File: config.mk
export PLATFORM = asap7
export DESIGN_NAME = seq_det_sched_flat
export DESIGN_NICKNAME = d
export VERILOG_FILES = /design/src/rtl/seq_det_sched_if.sv /design/src/rtl/seq_det_sched.sv /design/src/flat_wrapper.sv
export SDC_FILE = /design/constraint.sdc
export NUM_CORES = 1
export LEC_CHECK = 0
export BUFFER_PORTS_ARGS = -buffer_cell BUFx2_ASAP7_75t_R
export CAP_MARGIN = 5
export CORE_ASPECT_RATIO = 2
export CORE_MARGIN = 2.5
export CORE_UTILIZATION = 35
export CORNER = TC
export DETAILED_ROUTE_END_ITERATION = 16
export GPL_TIMING_DRIVEN = 1
export SLEW_MARGIN = 5
export SYNTH_ARGS = -nofsm -noshare
export SYNTH_HDL_FRONTEND = slang
export SYNTH_SLANG_ARGS = --single-unit
File: constraint.sdc
# times in ps, capacitances in fF
create_clock -name clk -period 785 [get_ports clk]
set_clock_uncertainty 15 [all_clocks]
set_input_delay 157 -clock clk [delete_from_list [all_inputs] [get_ports clk]]
set_output_delay 157 -clock clk [all_outputs]
set_load 0.5 [all_outputs]
File: src/rtl/seq_det_sched_if.sv
// Request/response bus between the packet-side requesters and the detector scheduler.
// The master side is the requesters; the slave side is the scheduler.
interface seq_det_sched_if #(
    parameter int WIDTH = 8,
    parameter int CNT_W = 4
);
    logic [1:0]       req_valid;
    logic [WIDTH-1:0] req_data0;
    logic [WIDTH-1:0] req_data1;
    logic [1:0]       req_ready;
    logic             resp_valid;
    logic             resp_id;
    logic [CNT_W-1:0] resp_count;

    modport master (
        output req_valid, req_data0, req_data1,
        input  req_ready, resp_valid, resp_id, resp_count
    );

    modport slave (
        input  req_valid, req_data0, req_data1,
        output req_ready, resp_valid, resp_id, resp_count
    );
endinterface

File: src/rtl/seq_det_sched.sv
// Round-robin scheduler sharing one serial sequence detector between two requesters:
// reset the detector, shift the job word MSB-first, count matches, return the tagged count.
module seq_det_sched #(
    parameter int WIDTH   = 8,
    parameter int CNT_W   = 4,
    parameter int DET_LAT = 1
) (
    input  logic              clk,
    input  logic              rst,
    seq_det_sched_if.slave    bus,
    output logic              det_din,
    output logic              det_rst,
    input  logic              det_dout,
    output logic              busy
);
    typedef enum logic [2:0] {S_IDLE, S_CLR, S_SHIFT, S_DRAIN, S_RESP} state_t;

    // Bit counter runs across SHIFT and DRAIN so it doubles as the window index.
    localparam int              BCW        = $clog2(WIDTH + DET_LAT + 1);
    localparam logic [BCW-1:0]  LAST_SHIFT = BCW'(WIDTH - 1);
    localparam logic [BCW-1:0]  LAST_DRAIN = BCW'(WIDTH + DET_LAT - 1);
    localparam logic [BCW-1:0]  WIN_START  = BCW'(DET_LAT);

    state_t           r_state, w_next;
    logic             r_last_grant;
    logic             r_id;
    logic             r_det_rst;
    logic             r_resp_id;
    logic [WIDTH-1:0] r_shift;
    logic [BCW-1:0]   r_bitcnt;
    logic [CNT_W-1:0] r_cnt;
    logic [CNT_W-1:0] r_resp_count;
    logic [CNT_W-1:0] w_cnt_next;
    logic [1:0]       w_ready;
    logic             w_xfer;
    logic             w_xfer_id;
    logic             w_sample;

    always_ff @(posedge clk or negedge rst) begin
        if (!rst) r_state <= S_IDLE;
        else      r_state <= w_next;
    end

    always_comb begin
        w_next  = r_state;
        w_ready = 2'b00;
        case (r_state)
            S_IDLE: begin
                case (bus.req_valid)
                    2'b01:   w_ready = 2'b01;
                    2'b10:   w_ready = 2'b10;
                    2'b11:   w_ready = r_last_grant ? 2'b01 : 2'b10;
                    default: w_ready = 2'b00;
                endcase
                if (|(bus.req_valid & w_ready)) w_next = S_CLR;
            end
            S_CLR:   w_next = S_SHIFT;
            S_SHIFT: if (r_bitcnt == LAST_SHIFT) w_next = (DET_LAT > 0) ? S_DRAIN : S_RESP;
            S_DRAIN: if (r_bitcnt == LAST_DRAIN) w_next = S_RESP;
            S_RESP:  w_next = S_IDLE;
            default: w_next = S_IDLE;
        endcase
    end

    assign w_xfer     = |(bus.req_valid & w_ready);
    assign w_xfer_id  = w_ready[1];
    assign w_sample   = ((r_state == S_SHIFT) || (r_state == S_DRAIN)) && (r_bitcnt >= WIN_START);
    assign w_cnt_next = (w_sample && det_dout && (r_cnt != {CNT_W{1'b1}})) ? r_cnt + CNT_W'(1) : r_cnt;

    always_ff @(posedge clk or negedge rst) begin
        if (!rst) begin
            r_last_grant <= 1'b1;
            r_id         <= 1'b0;
            r_det_rst    <= 1'b1;
            r_resp_id    <= 1'b0;
            r_shift      <= '0;
            r_bitcnt     <= '0;
            r_cnt        <= '0;
            r_resp_count <= '0;
        end else begin
            r_det_rst <= (w_next == S_CLR);
            if (w_xfer) begin
                r_shift      <= w_xfer_id ? bus.req_data1 : bus.req_data0;
                r_id         <= w_xfer_id;
                r_last_grant <= w_xfer_id;
                r_cnt        <= '0;
                r_bitcnt     <= '0;
            end else begin
                if (r_state == S_SHIFT) r_shift <= {r_shift[WIDTH-2:0], 1'b0};
                if ((r_state == S_SHIFT) || (r_state == S_DRAIN)) r_bitcnt <= r_bitcnt + BCW'(1);
                r_cnt <= w_cnt_next;
            end
            // Response registers load with the final window sample and hold until the next job ends.
            if ((w_next == S_RESP) && (r_state != S_RESP)) begin
                r_resp_id    <= r_id;
                r_resp_count <= w_cnt_next;
            end
        end
    end

    assign det_din        = (r_state == S_SHIFT) & r_shift[WIDTH-1];
    assign det_rst        = r_det_rst;
    assign busy           = (r_state != S_IDLE);
    assign bus.req_ready  = w_ready;
    assign bus.resp_valid = (r_state == S_RESP);
    assign bus.resp_id    = r_resp_id;
    assign bus.resp_count = r_resp_count;
endmodule

File: src/flat_wrapper.sv
// flat-port wrapper written by rule: the top's interface ports become plain ports
module seq_det_sched_flat 
#(
    parameter int WIDTH   = 8,
    parameter int CNT_W   = 4,
    parameter int DET_LAT = 1
)
  (clk, rst, det_din, det_rst, det_dout, busy, bus_req_valid, bus_req_data0, bus_req_data1, bus_req_ready, bus_resp_valid, bus_resp_id, bus_resp_count);
  seq_det_sched_if #(.WIDTH(WIDTH), .CNT_W(CNT_W)) bus_i ();
  input  logic clk;
  input  logic rst;
  output logic det_din;
  output logic det_rst;
  input  logic det_dout;
  output logic busy;
  input wire logic [$bits(bus_i.req_valid)-1:0] bus_req_valid;
  input wire logic [$bits(bus_i.req_data0)-1:0] bus_req_data0;
  input wire logic [$bits(bus_i.req_data1)-1:0] bus_req_data1;
  output wire logic [$bits(bus_i.req_ready)-1:0] bus_req_ready;
  output wire logic [$bits(bus_i.resp_valid)-1:0] bus_resp_valid;
  output wire logic [$bits(bus_i.resp_id)-1:0] bus_resp_id;
  output wire logic [$bits(bus_i.resp_count)-1:0] bus_resp_count;
  assign bus_i.req_valid = bus_req_valid;
  assign bus_i.req_data0 = bus_req_data0;
  assign bus_i.req_data1 = bus_req_data1;
  assign bus_req_ready = bus_i.req_ready;
  assign bus_resp_valid = bus_i.resp_valid;
  assign bus_resp_id = bus_i.resp_id;
  assign bus_resp_count = bus_i.resp_count;
  seq_det_sched #(.WIDTH(WIDTH), .CNT_W(CNT_W), .DET_LAT(DET_LAT)) u_core (.clk(clk), .rst(rst), .bus(bus_i), .det_din(det_din), .det_rst(det_rst), .det_dout(det_dout), .busy(busy));
endmodule
==> results of run 1 <==
layer usage:
metal  up-vias  share of wire, %
M7           -                 0
M6           0                 0
M5           0               3.7
M4          13                16
M3          58                49
M2         758                32
M1         554                 -
area by class of cell:
type	count	area, sq um	share of cell area, %
inverter	19	0.948	3.63
tap	78	2.27	8.70
clock buffer	4	0.292	1.12
timing repair buffer	31	2.26	8.64
multi-input combinational	89	8.95	34.2
sequential	27	10.2	39.2
tie	27	1.18	4.52
flip-flops by register name, indices dropped and copies added, names as in the netlist:
name                   flops
u_core.r_state             3
u_core.bus.resp_id         1
u_core.r_bitcnt            4
u_core.r_id                1
u_core.bus.resp_count      4
u_core.r_last_grant        1
u_core.r_shift             8
u_core.det_rst             1
u_core.r_cnt               4
logic make-up after synthesis:
logic type	after synthesis	synth area share, %
simple gates	49	21.7
xor+xnor	2	1.56
other cells	1	0.212
compound gates	38	20.2
flops	27	49.6
buf+inv	23	6.72
placed cells by master, fill, tap and decap left out:
master	count
BUFx2	35
DFFASRHQNx1	27
TIEHIx1	27
AO21x1	18
AND2x2	16
INVx1	15
NAND2x1	12
OR3x1	7
OAI22x1	7
AND3x1	6
OA21x2	4
INVx2	3
OAI21x1	3
NOR2x1	3
AOI21x1	2
XNOR2x2	2
AND3x4	1
INVx6	1
AOI211x1	1
OR4x2	1
OR2x2	1
AO221x1	1
AND4x1	1
OR5x1	1
AO33x2	1
AO21x2	1
through the flow:
stage | worst slack (ps) | hold WS [ps] | power (uW) | utilization, %
after floorplan | 392 | 42.2 | 167 | -
after global routing | 282 | 48.3 | 202 | 46.4
after detailed placement | 291 | 48.8 | 179 | 45.9
after global placement | 296 | 49.6 | 177 | 45.9
final | 292 | 45.5 | 193 | 46.4
after CTS | 290 | 46.9 | 195 | 46.4
worst paths after layout:
path / startpoint / end / slack, ps / cells past startpoint
max reg2reg: u_core.r_state[2] / u_core.r_shift[1] / 462 / 5
max in group asynchronous: rst / u_core.det_rst / 589 / 1
min: u_core.r_id / u_core.r_id / 45 / 1
min in group asynchronous: rst / u_core.r_bitcnt[0] / 100 / 1
min reg2reg: u_core.r_id / u_core.r_id / 45 / 1
max: bus_req_valid[0] / bus_req_ready[1] / 292 / 6
power by group through the flow:
stage	combinational [uW]	clock (uW)	sequential (uW)
2_1_floorplan	87.8	0	79.1
3_3_place_gp	95.1	0	82.4
3_5_place_dp	95.9	0	82.8
4_1_cts	96.4	17.1	81.2
5_1_grt	101	18.2	82.4
6_report	95.1	16.7	81.1
==> Flow_metrics.wiki, run 1 <==
{| class="wikitable"
! Metric !! Value
|-
| Outcome || finished, final reports clean
|-
| Io pins || 32
|-
| Clock network fraction of total power || 8.7%
|-
| Root Buffer || BUFx2
|-
| Unrepaired setup endpoints after global routing || no
|-
| Number of levels in the clock H-tree || 1
|-
| Netlist Area Pre-Place || 20.6 sq um
|-
| Launching element type of the critical path || input port
|-
| Row count || 39
|-
| Number of buffers on the longest clock path || 2
|-
| M4 routing resource usage after global routing || 2.65%
|-
| Routed M2 length || 128 microns
|-
| Synthesized instance count || 140
|-
| Largest cells by area after synthesis || DFFASRHQNx1, AO21x1, AND2x2
|-
| Post-CTS setup buffer count || 0
|-
| Share of the synthesized area in the top cell type || 49.6%
|-
| Last weighted congestion value of the routability-driven placer || 0.512
|-
| Ratio of cells with drive above 1 in the final layout || 33.5%
|-
| Setup violation total in the final timing report || 0
|-
| Worst min-delay path class || reg -> reg
|-
| Average via count per standard cell || 5.03
|-
| Die W || 10.4 microns
|-
| Time the worst path needs with I/O delays and setup || 493 ps
|-
| Critical path class || in -> out
|-
| Data arrival time at the worst-slack endpoint || 321 ps
|-
| Fillcell total || 297
|-
| Worst-path clk slew || 42 ps
|-
| HPWL after DPL || 343 microns
|-
| Number of hold-slack violations in the final timing report || 0
|-
| Transition time of the tightest slew-check pin || 124 ps
|-
| CTS-repair resized insts || 0
|-
| Count of nets after finishing || 219
|-
| Number of non-filler instances in the completed layout || 275
|-
| Clock sink count || 27
|-
| Placed Cells || 271
|-
| Num CTS Buffers || 3
|-
| Stage delay of the slowest cell on the critical path || 44 ps
|-
| Vertical die dimension || 15.9 microns
|-
| Total via count after detailed routing || 1383
|-
| First-pass GRT wire length || 655 microns
|-
| Insertion delay to the later sink of the worst-skew pair || 51 ps
|-
| Pin count of the biggest net entering global routing || 28
|-
| Post-route DRC || 0
|-
| Peak supply drop || 2550 uV
|-
| Cell type with the highest aggregate area in the netlist || DFFASRHQNx1
|-
| Avg Synthesized Cell Area || 0.147 sq um
|-
| Number of buffers inserted for hold repair after clock tree synthesis || 0
|-
| Number of antenna-violating nets in the routed design || 0
|-
| Summed area of non-filler cells in the final layout || 26.1 sq um
|-
| Cell area after placement || 25.9 sq um
|-
| M3 WL || 198 microns
|-
| Antenna cell count || 0
|-
| Type of element capturing the critical path || primary output
|-
| Dominant register cell in the synthesized netlist || DFFASRHQNx1
|-
| List of most frequent post-synthesis cells || DFFASRHQNx1, AO21x1, AND2x2, INVx1, NAND2x1
|-
| First-pass detailed-route iteration total || 4
|-
| Count of maximum capacitance violations || 0
|-
| Portion of the post-synthesis area used by sequential elements || 49.6%
|-
| Crit-path most repeated cell || BUFx2
|-
| Power per Cell Area || 7380 mW/mm^2
|-
| Layer carrying the most global-route usage || M3
|-
| Timing-limited maximum frequency || 2030 MHz
|-
| Combinational power share || 49.3%
|-
| Slew headroom || 61.1%
|-
| GR Util M3 || 5.98%
|-
| Pleak || 0.0167 uW
|-
| Die area || 165 sq um
|-
| Critical-path top delay cell || NAND2x1
|-
| Switching share of power || 38.9%
|-
| Setup TNS Final || 0 ps
|-
| TritonCTS clock tree || built
|-
| Total length of routed M4 wires || 64 microns
|-
| Required time worst endpoint || 613 ps
|-
| Number of synthesized register bits || 27
|-
| Part of the cycle the worst path needs || 62.8%
|-
| Wire length reported by the detailed router || 406 microns
|-
| Ys Warns || 1
|-
| Family of cells with the greatest summed delay on the critical path || buffers and inverters
|-
| Maximum fanout along the worst path || 11
|-
| Part of the total power dissipated in sequential elements || 42.0%
|-
| M2 routing resource usage after global routing || 5.21%
|-
| Grt total ovfl || 0
|-
| Most common cell in the netlist || DFFASRHQNx1
|-
| Layout overhead on the synthesized area || 26.8%
|-
| Int Power || 118 uW
|-
| Placeable core area || 56.3 sq um
|-
| Number of buffers inserted by port buffering || 31
|-
| Asr flop ratio synth || 100%
|-
| Effective utilization at floorplan || 36.6%
|-
| Switch Pwr || 75.0 uW
|-
| GRT Total Usage || 3.05%
|-
| Ordered cell list for the critical path || BUFx2, INVx1, OA21x2, NAND2x1, INVx2, BUFx2
|-
| DRT iter0 DRCs || 16
|-
| Final max-slew violation count || 0
|-
| Routed wire length per instance || 1.48 microns
|-
| Vias in the first global route || 1379
|-
| Number of distinct library cells after synthesis || 27
|-
| Buffer and inverter count on the worst path || 4
|}
No activity file was read; power rests on OpenSTA's default activity.
==> run 2, diff against run 1 <==
==> constraint.sdc (replaced) <==
# times in ps, capacitances in fF
create_clock -name clk -period 480 [get_ports clk]
set_clock_uncertainty 15 [all_clocks]
set_input_delay 96 -clock clk [delete_from_list [all_inputs] [get_ports clk]]
set_output_delay 96 -clock clk [all_outputs]
set_load 0.5 [all_outputs]
==> run 2 against run 1 <==
  * Critical path depth down 2
  * Non-clock buffer count did not move
  * Sequential power increased by 64%
  * Power increased by 64%
  * Critical path type is now reg -> out
==> Flow_metrics.wiki, run 2 (synthesis results as in run 1) <==
{| class="wikitable"
! Metric !! Value
|-
| Count of maximum capacitance violations || 0 (unchanged)
|-
| DRT iter0 DRCs || 17 (+1)
|-
| Routed wire length per instance || 1.55 microns (+4.9%)
|-
| Largest reg by FF count || u_core.r_shift
|-
| TritonCTS clock tree || built
|-
| Pin count of the biggest net entering global routing || 28 (unchanged)
|-
| Pleak || 0.0167 uW (unchanged)
|-
| HPWL after DPL || 360 microns (+5.0%)
|-
| First-pass GRT wire length || 672 microns (+2.6%)
|-
| Critical path class || reg -> out
|-
| Number of buffers on the longest clock path || 2 (unchanged)
|-
| Most common cell after layout, fill and taps aside || BUFx2
|-
| Timing-limited maximum frequency || 2410 MHz
|-
| Launching element type of the critical path || register
|-
| Peak supply drop || 4210 uV (+65%)
|-
| Ratio of cells with drive above 1 in the final layout || 33.5% (unchanged)
|-
| Transition time of the tightest slew-check pin || 124 ps (-0.156 ps)
|-
| Flip-flop count of the largest register, all copies and words added || 8 (unchanged)
|-
| Last weighted congestion value of the routability-driven placer || 0.509 (-0.55%)
|-
| Summed area of non-filler cells in the final layout || 26.1 sq um (unchanged)
|-
| Highest-count cells in the layout ignoring fill and taps || BUFx2, DFFASRHQNx1, TIEHIx1
|-
| Number of hold-slack violations in the final timing report || 0 (unchanged)
|-
| Time the worst path needs with I/O delays and setup || 415 ps
|-
| Clock sink count || 27 (unchanged)
|-
| Io pins || 32 (unchanged)
|-
| Outcome || finished, final reports clean
|-
| Antenna cell count || 0 (unchanged)
|-
| Required time worst endpoint || 369 ps (-244 ps)
|-
| Total via count after detailed routing || 1397 (+1.0%)
|-
| Unrepaired setup endpoints after global routing || no
|-
| Cell area after placement || 25.9 sq um (unchanged)
|-
| Count of nets after finishing || 219 (unchanged)
|-
| Average via count per standard cell || 5.08 (+1.0%)
|-
| Wire length reported by the detailed router || 426 microns (+4.9%)
|-
| Root Buffer || BUFx2
|-
| Worst-path clk slew || 45 ps (+2 ps)
|-
| Slew headroom || 61.2% (about the same)
|-
| Number of buffers inserted by port buffering || 31 (unchanged)
|-
| Effective utilization at floorplan || 36.6% (unchanged)
|-
| Vertical die dimension || 15.9 microns (unchanged)
|-
| Num CTS Buffers || 3 (unchanged)
|-
| R2R Path Start || u_core.r_state[2]
|-
| Type of element capturing the critical path || primary output
|-
| Layout overhead on the synthesized area || 26.8% (unchanged)
|-
| Setup violation total in the final timing report || 0 (unchanged)
|-
| Final max-slew violation count || 0 (unchanged)
|-
| Worst setup path endpoint || bus_req_ready[1]
|-
| Die area || 165 sq um (unchanged)
|-
| Worst R2R Setup Slack || 158 ps (-304 ps)
|-
| Crit Reg-Reg Endpoint || u_core.r_shift[6]
|-
| Power per Cell Area || 12100 mW/mm^2 (+64%)
|-
| Worst min-delay path class || in -> async
|-
| Post-CTS setup buffer count || 0 (unchanged)
|-
| Part of the cycle the worst path needs || 86.4%
|-
| Row count || 39 (unchanged)
|-
| Data arrival time at the worst-slack endpoint || 304 ps (-18 ps)
|-
| Maximum fanout along the worst path || 11 (unchanged)
|-
| First-pass detailed-route iteration total || 2 (-2)
|-
| Grt total ovfl || 0 (unchanged)
|-
| Length in cells of the worst reg-to-reg path || 5 (unchanged)
|-
| Beginning of the critical path || u_core.r_state[1]
|-
| Insertion delay to the later sink of the worst-skew pair || 51 ps (about the same)
|-
| Placeable core area || 56.3 sq um (unchanged)
|-
| CTS-repair resized insts || 0 (unchanged)
|-
| Number of buffers inserted for hold repair after clock tree synthesis || 0 (unchanged)
|-
| GRT Total Usage || 3.13% (+0.079 points)
|-
| Setup TNS Final || 0 ps (unchanged)
|-
| Number of levels in the clock H-tree || 1 (unchanged)
|-
| Die W || 10.4 microns (unchanged)
|-
| Number of antenna-violating nets in the routed design || 0 (unchanged)
|-
| Vias in the first global route || 1402 (+1.7%)
|-
| Post-route DRC || 0 (unchanged)
|}
## run 2: power by group
part	total, uW	internal [uW]	leakage, uW	switching, uW
Combinational	157	80.6	0.0119	76.0
Sequential	133	104	0.00451	29.3
Clock	27.5	8.55	0.000273	19.0
Total	317	193	0.0167	124
## run 2: how the worst min path moves through the flow
stage	startpoint	to	cells after the start
floorplan	u_core.r_id	u_core.r_id	1
global placement	u_core.r_id	u_core.r_id	1
detailed placement	u_core.r_id	u_core.r_id	1
CTS	rst	u_core.r_bitcnt[1]	1
global route	rst	u_core.r_bitcnt[0]	1
finish	rst	u_core.r_bitcnt[0]	1
## run 2: metrics by stage
| stage | total power, uW | worst slack, ps | instances | utilization (%) | hold WS, ps |
|---|---|---|---|---|---|
| detailed placement | 293 | 106 | 271 | 45.9 | 48.6 |
| floorplan | 273 | 203 | 166 | - | 42.2 |
| global placement | 291 | 112 | 271 | 45.9 | 49.0 |
| finish | 317 | 65.3 | 275 | 46.4 | 36.8 |
| CTS | 319 | 64.4 | 275 | 46.4 | 42.3 |
| global route | 330 | 51.9 | 275 | 46.4 | 40.7 |
## run 2: routing by layer
metal	track usage, %	wire length [microns]
M7	0	0
M6	0	0
M5	0.850	12
M4	2.49	55
M3	6.94	219
M2	4.96	137
## run 2: worst max-delay path, stage by stage (launching register included)
cell	delay [ps]
DFFASRHQNx1	93
AND3x4	48
NAND2x1	47
INVx2	33
BUFx2	29
## run 2: final cells by class
class / count / area [sq um]
multi-input cells: 89 / 8.95
clock buffers: 4 / 0.292
well taps: 78 / 2.27
flip-flops and latches: 27 / 10.2
fillers: 311 / 30.2
tie cells: 27 / 1.18
inverters: 19 / 0.948
repair buffers: 31 / 2.26
==> run 3, diff against run 2 <==
--- a/config.mk
+++ b/config.mk
@@ -6,11 +6,11 @@
 export NUM_CORES = 1
 export LEC_CHECK = 0
 export BUFFER_PORTS_ARGS = -buffer_cell BUFx2_ASAP7_75t_R
-export CAP_MARGIN = 5
 export CORE_ASPECT_RATIO = 2
 export CORE_MARGIN = 2.5
 export CORE_UTILIZATION = 35
 export CORNER = TC
+export CTS_BUF_LIST = BUFx16f_ASAP7_75t_R
 export DETAILED_ROUTE_END_ITERATION = 16
 export GPL_TIMING_DRIVEN = 1
 export SLEW_MARGIN = 5
==> run 3 against run 2 <==
  * Largest cell class unchanged
  * Power is 13% higher
  * Count of clock-buffer cells in the layout down 1
  * Clock power rose by 140%
  * Cell count did not move
  * First-iteration DRC count grew 110%
==> Flow_metrics.wiki, run 3 (synthesis results as in run 1) <==
{| class="wikitable"
! Metric !! Value
|-
| Pleak || 0.0180 uW (+7.7%)
|-
| Last weighted congestion value of the routability-driven placer || 0.509 (unchanged)
|-
| Layout overhead on the synthesized area || 30.3%
|-
| Pin count of the biggest net entering global routing || 28 (unchanged)
|-
| Time the worst path needs with I/O delays and setup || 391 ps (-23.4 ps)
|-
| Power per Cell Area || 13300 mW/mm^2 (+9.5%)
|-
| Total via count after detailed routing || 1389 (-0.57%)
|-
| Setup TNS Final || 0 ps (unchanged)
|-
| Transition time of the tightest slew-check pin || 126 ps (+1.38 ps)
|-
| Number of antenna-violating nets in the routed design || 0 (unchanged)
|-
| Critical-path top delay cell || DFFASRHQNx1
|-
| Largest reg by FF count || u_core.r_shift
|-
| Flip-flop count of the largest register, all copies and words added || 8 (unchanged)
|-
| Insertion delay to the later sink of the worst-skew pair || 37 ps (-14 ps)
|-
| First-pass detailed-route iteration total || 2 (unchanged)
|-
| Outcome || finished, final reports clean
|-
| Number of levels in the clock H-tree || 1 (unchanged)
|-
| Type of element capturing the critical path || primary output
|-
| Clock sink count || 27 (unchanged)
|-
| Timing-limited maximum frequency || 2560 MHz (+6.0%)
|-
| Die area || 165 sq um (unchanged)
|-
| Number of hold-slack violations in the final timing report || 0 (unchanged)
|-
| Ordered cell list for the critical path || AND3x4, NAND2x1, INVx2, BUFx2
|-
| CTS-repair resized insts || 0 (unchanged)
|-
| DRT iter0 DRCs || 35 (+18)
|-
| Top layer used by detailed routing || M5
|-
| M3 WL || 220 microns (+0.46%)
|-
| GRT Total Usage || 3.10% (-0.033 points)
|-
| Critical path class || reg -> out
|-
| Slew headroom || 60.7% (-0.43 points)
|-
| HPWL after DPL || 360 microns (unchanged)
|-
| Routed wire length per instance || 1.55 microns (-0.23%)
|-
| Average via count per standard cell || 5.05 (-0.57%)
|-
| Count of nets after finishing || 219 (unchanged)
|-
| Num CTS Buffers || 3 (unchanged)
|-
| Effective utilization at floorplan || 36.6% (unchanged)
|-
| Number of buffers inserted by port buffering || 31 (unchanged)
|-
| Maximum fanout along the worst path || 11 (unchanged)
|-
| Routed M2 length || 138 microns (+0.73%)
|-
| Number of non-filler instances in the completed layout || 275 (unchanged)
|-
| Core utilization of the finished layout || 47.7% (+1.3 points)
|-
| Required time worst endpoint || 369 ps (about the same)
|-
| Launching element type of the critical path || register
|-
| Root Buffer || BUFx16f
|-
| TritonCTS clock tree || built
|-
| Worst-path clk slew || 12 ps (-33 ps)
|-
| Post-route DRC || 0 (unchanged)
|-
| Grt total ovfl || 0 (unchanged)
|-
| Placeable core area || 56.3 sq um (unchanged)
|-
| Setup violation total in the final timing report || 0 (unchanged)
|-
| Count of maximum capacitance violations || 0 (unchanged)
|-
| Peak supply drop || 5340 uV (+27%)
|-
| Total length of routed M4 wires || 55 microns (unchanged)
|-
| Post-CTS setup buffer count || 0 (unchanged)
|-
| Vias in the first global route || 1406 (+0.29%)
|-
| Placed Cells || 271 (unchanged)
|-
| First-pass GRT wire length || 670 microns (-0.30%)
|-
| Row count || 39 (unchanged)
|-
| Worst min-delay path class || reg -> reg
|-
| Most common cell after layout, fill and taps aside || BUFx2
|-
| Vertical die dimension || 15.9 microns (unchanged)
|-
| Data arrival time at the worst-slack endpoint || 280 ps (-23 ps)
|-
| Final max-slew violation count || 0 (unchanged)
|-
| Part of the cycle the worst path needs || 81.5% (-4.9 points)
|-
| Antenna cell count || 0 (unchanged)
|-
| Ratio of cells with drive above 1 in the final layout || 33.0% (-0.51 points)
|-
| Die W || 10.4 microns (unchanged)
|-
| Number of buffers on the longest clock path || 2 (unchanged)
|-
| Wire length reported by the detailed router || 425 microns (-0.23%)
|-
| Stage delay of the slowest cell on the critical path || 83 ps (-9 ps)
|-
| Highest-count cells in the layout ignoring fill and taps || BUFx2, DFFASRHQNx1, TIEHIx1
|-
| Unrepaired setup endpoints after global routing || no
|-
| Number of buffers inserted for hold repair after clock tree synthesis || 0 (unchanged)
|-
| Io pins || 32 (unchanged)
|}
-- run 3: cell count changes in the layout (fill, tap and decap cells not counted), sizes merged --
cell / delta
BUF: -1
INV: +1
-- run 3: final cells by class --
cell class                 instances  area (sq um)
sequential                        27          10.2
tie                               27          1.18
multi-input combinational         89          8.95
fill                             306          29.4
clock inverter                     1        0.0437
tap                               78          2.27
timing repair buffer              31          2.26
clock buffer                       3         0.962
inverter                          19         0.948
-- run 3: metrics by stage --
step	setup WS, ps	cell area [sq um]	total power [uW]	hold WS (ps)
detailed placement	106	25.9	293	48.6
floorplan	203	21.8	273	42.2
CTS	87.5	26.9	360	48.4
global route	76.9	26.9	370	49.1
finish	88.7	26.9	357	48.0
global placement	112	25.9	291	49.0
-- run 3: path summary, 6_finish.rpt --
kind | startpoint | to | slack [ps] | depth (start not counted)
min in group asynchronous | rst | u_core.r_bitcnt[0] | 58 | 1
worst max-delay path | u_core.r_state[1] | bus_req_ready[1] | 89 | 4
worst min register to register | u_core.r_id | u_core.r_id | 48 | 1
worst max register to register | u_core.r_state[2] | u_core.r_shift[6] | 165 | 5
max in group asynchronous | rst | u_core.det_rst | 326 | 1
worst min-delay path | u_core.r_id | u_core.r_id | 48 | 1
-- run 3: critical path: cells and delay by family (launching register included) --
kind | cells | cell delay [ps]
buf+inv | 2 | 62
flops | 1 | 83
simple gates | 2 | 96
-- run 3: power breakdown --
| part | leakage [uW] | internal (uW) | switching (uW) | total, uW |
|---|---|---|---|---|
| combinational | 0.0119 | 80.6 | 75.9 | 157 |
| clock | 0.00156 | 43.8 | 22.4 | 66.1 |
| sequential | 0.00451 | 105 | 29.3 | 134 |
| total | 0.0180 | 229 | 128 | 357 |
-- run 3: per-layer routing --
metal / vias to the layer above / GRT usage, %
M2: 772 / 4.94
M4: 8 / 2.41
M3: 55 / 6.97
M5: 0 / 0.704
M1: 554 / -
M7: - / 0
M6: 0 / 0
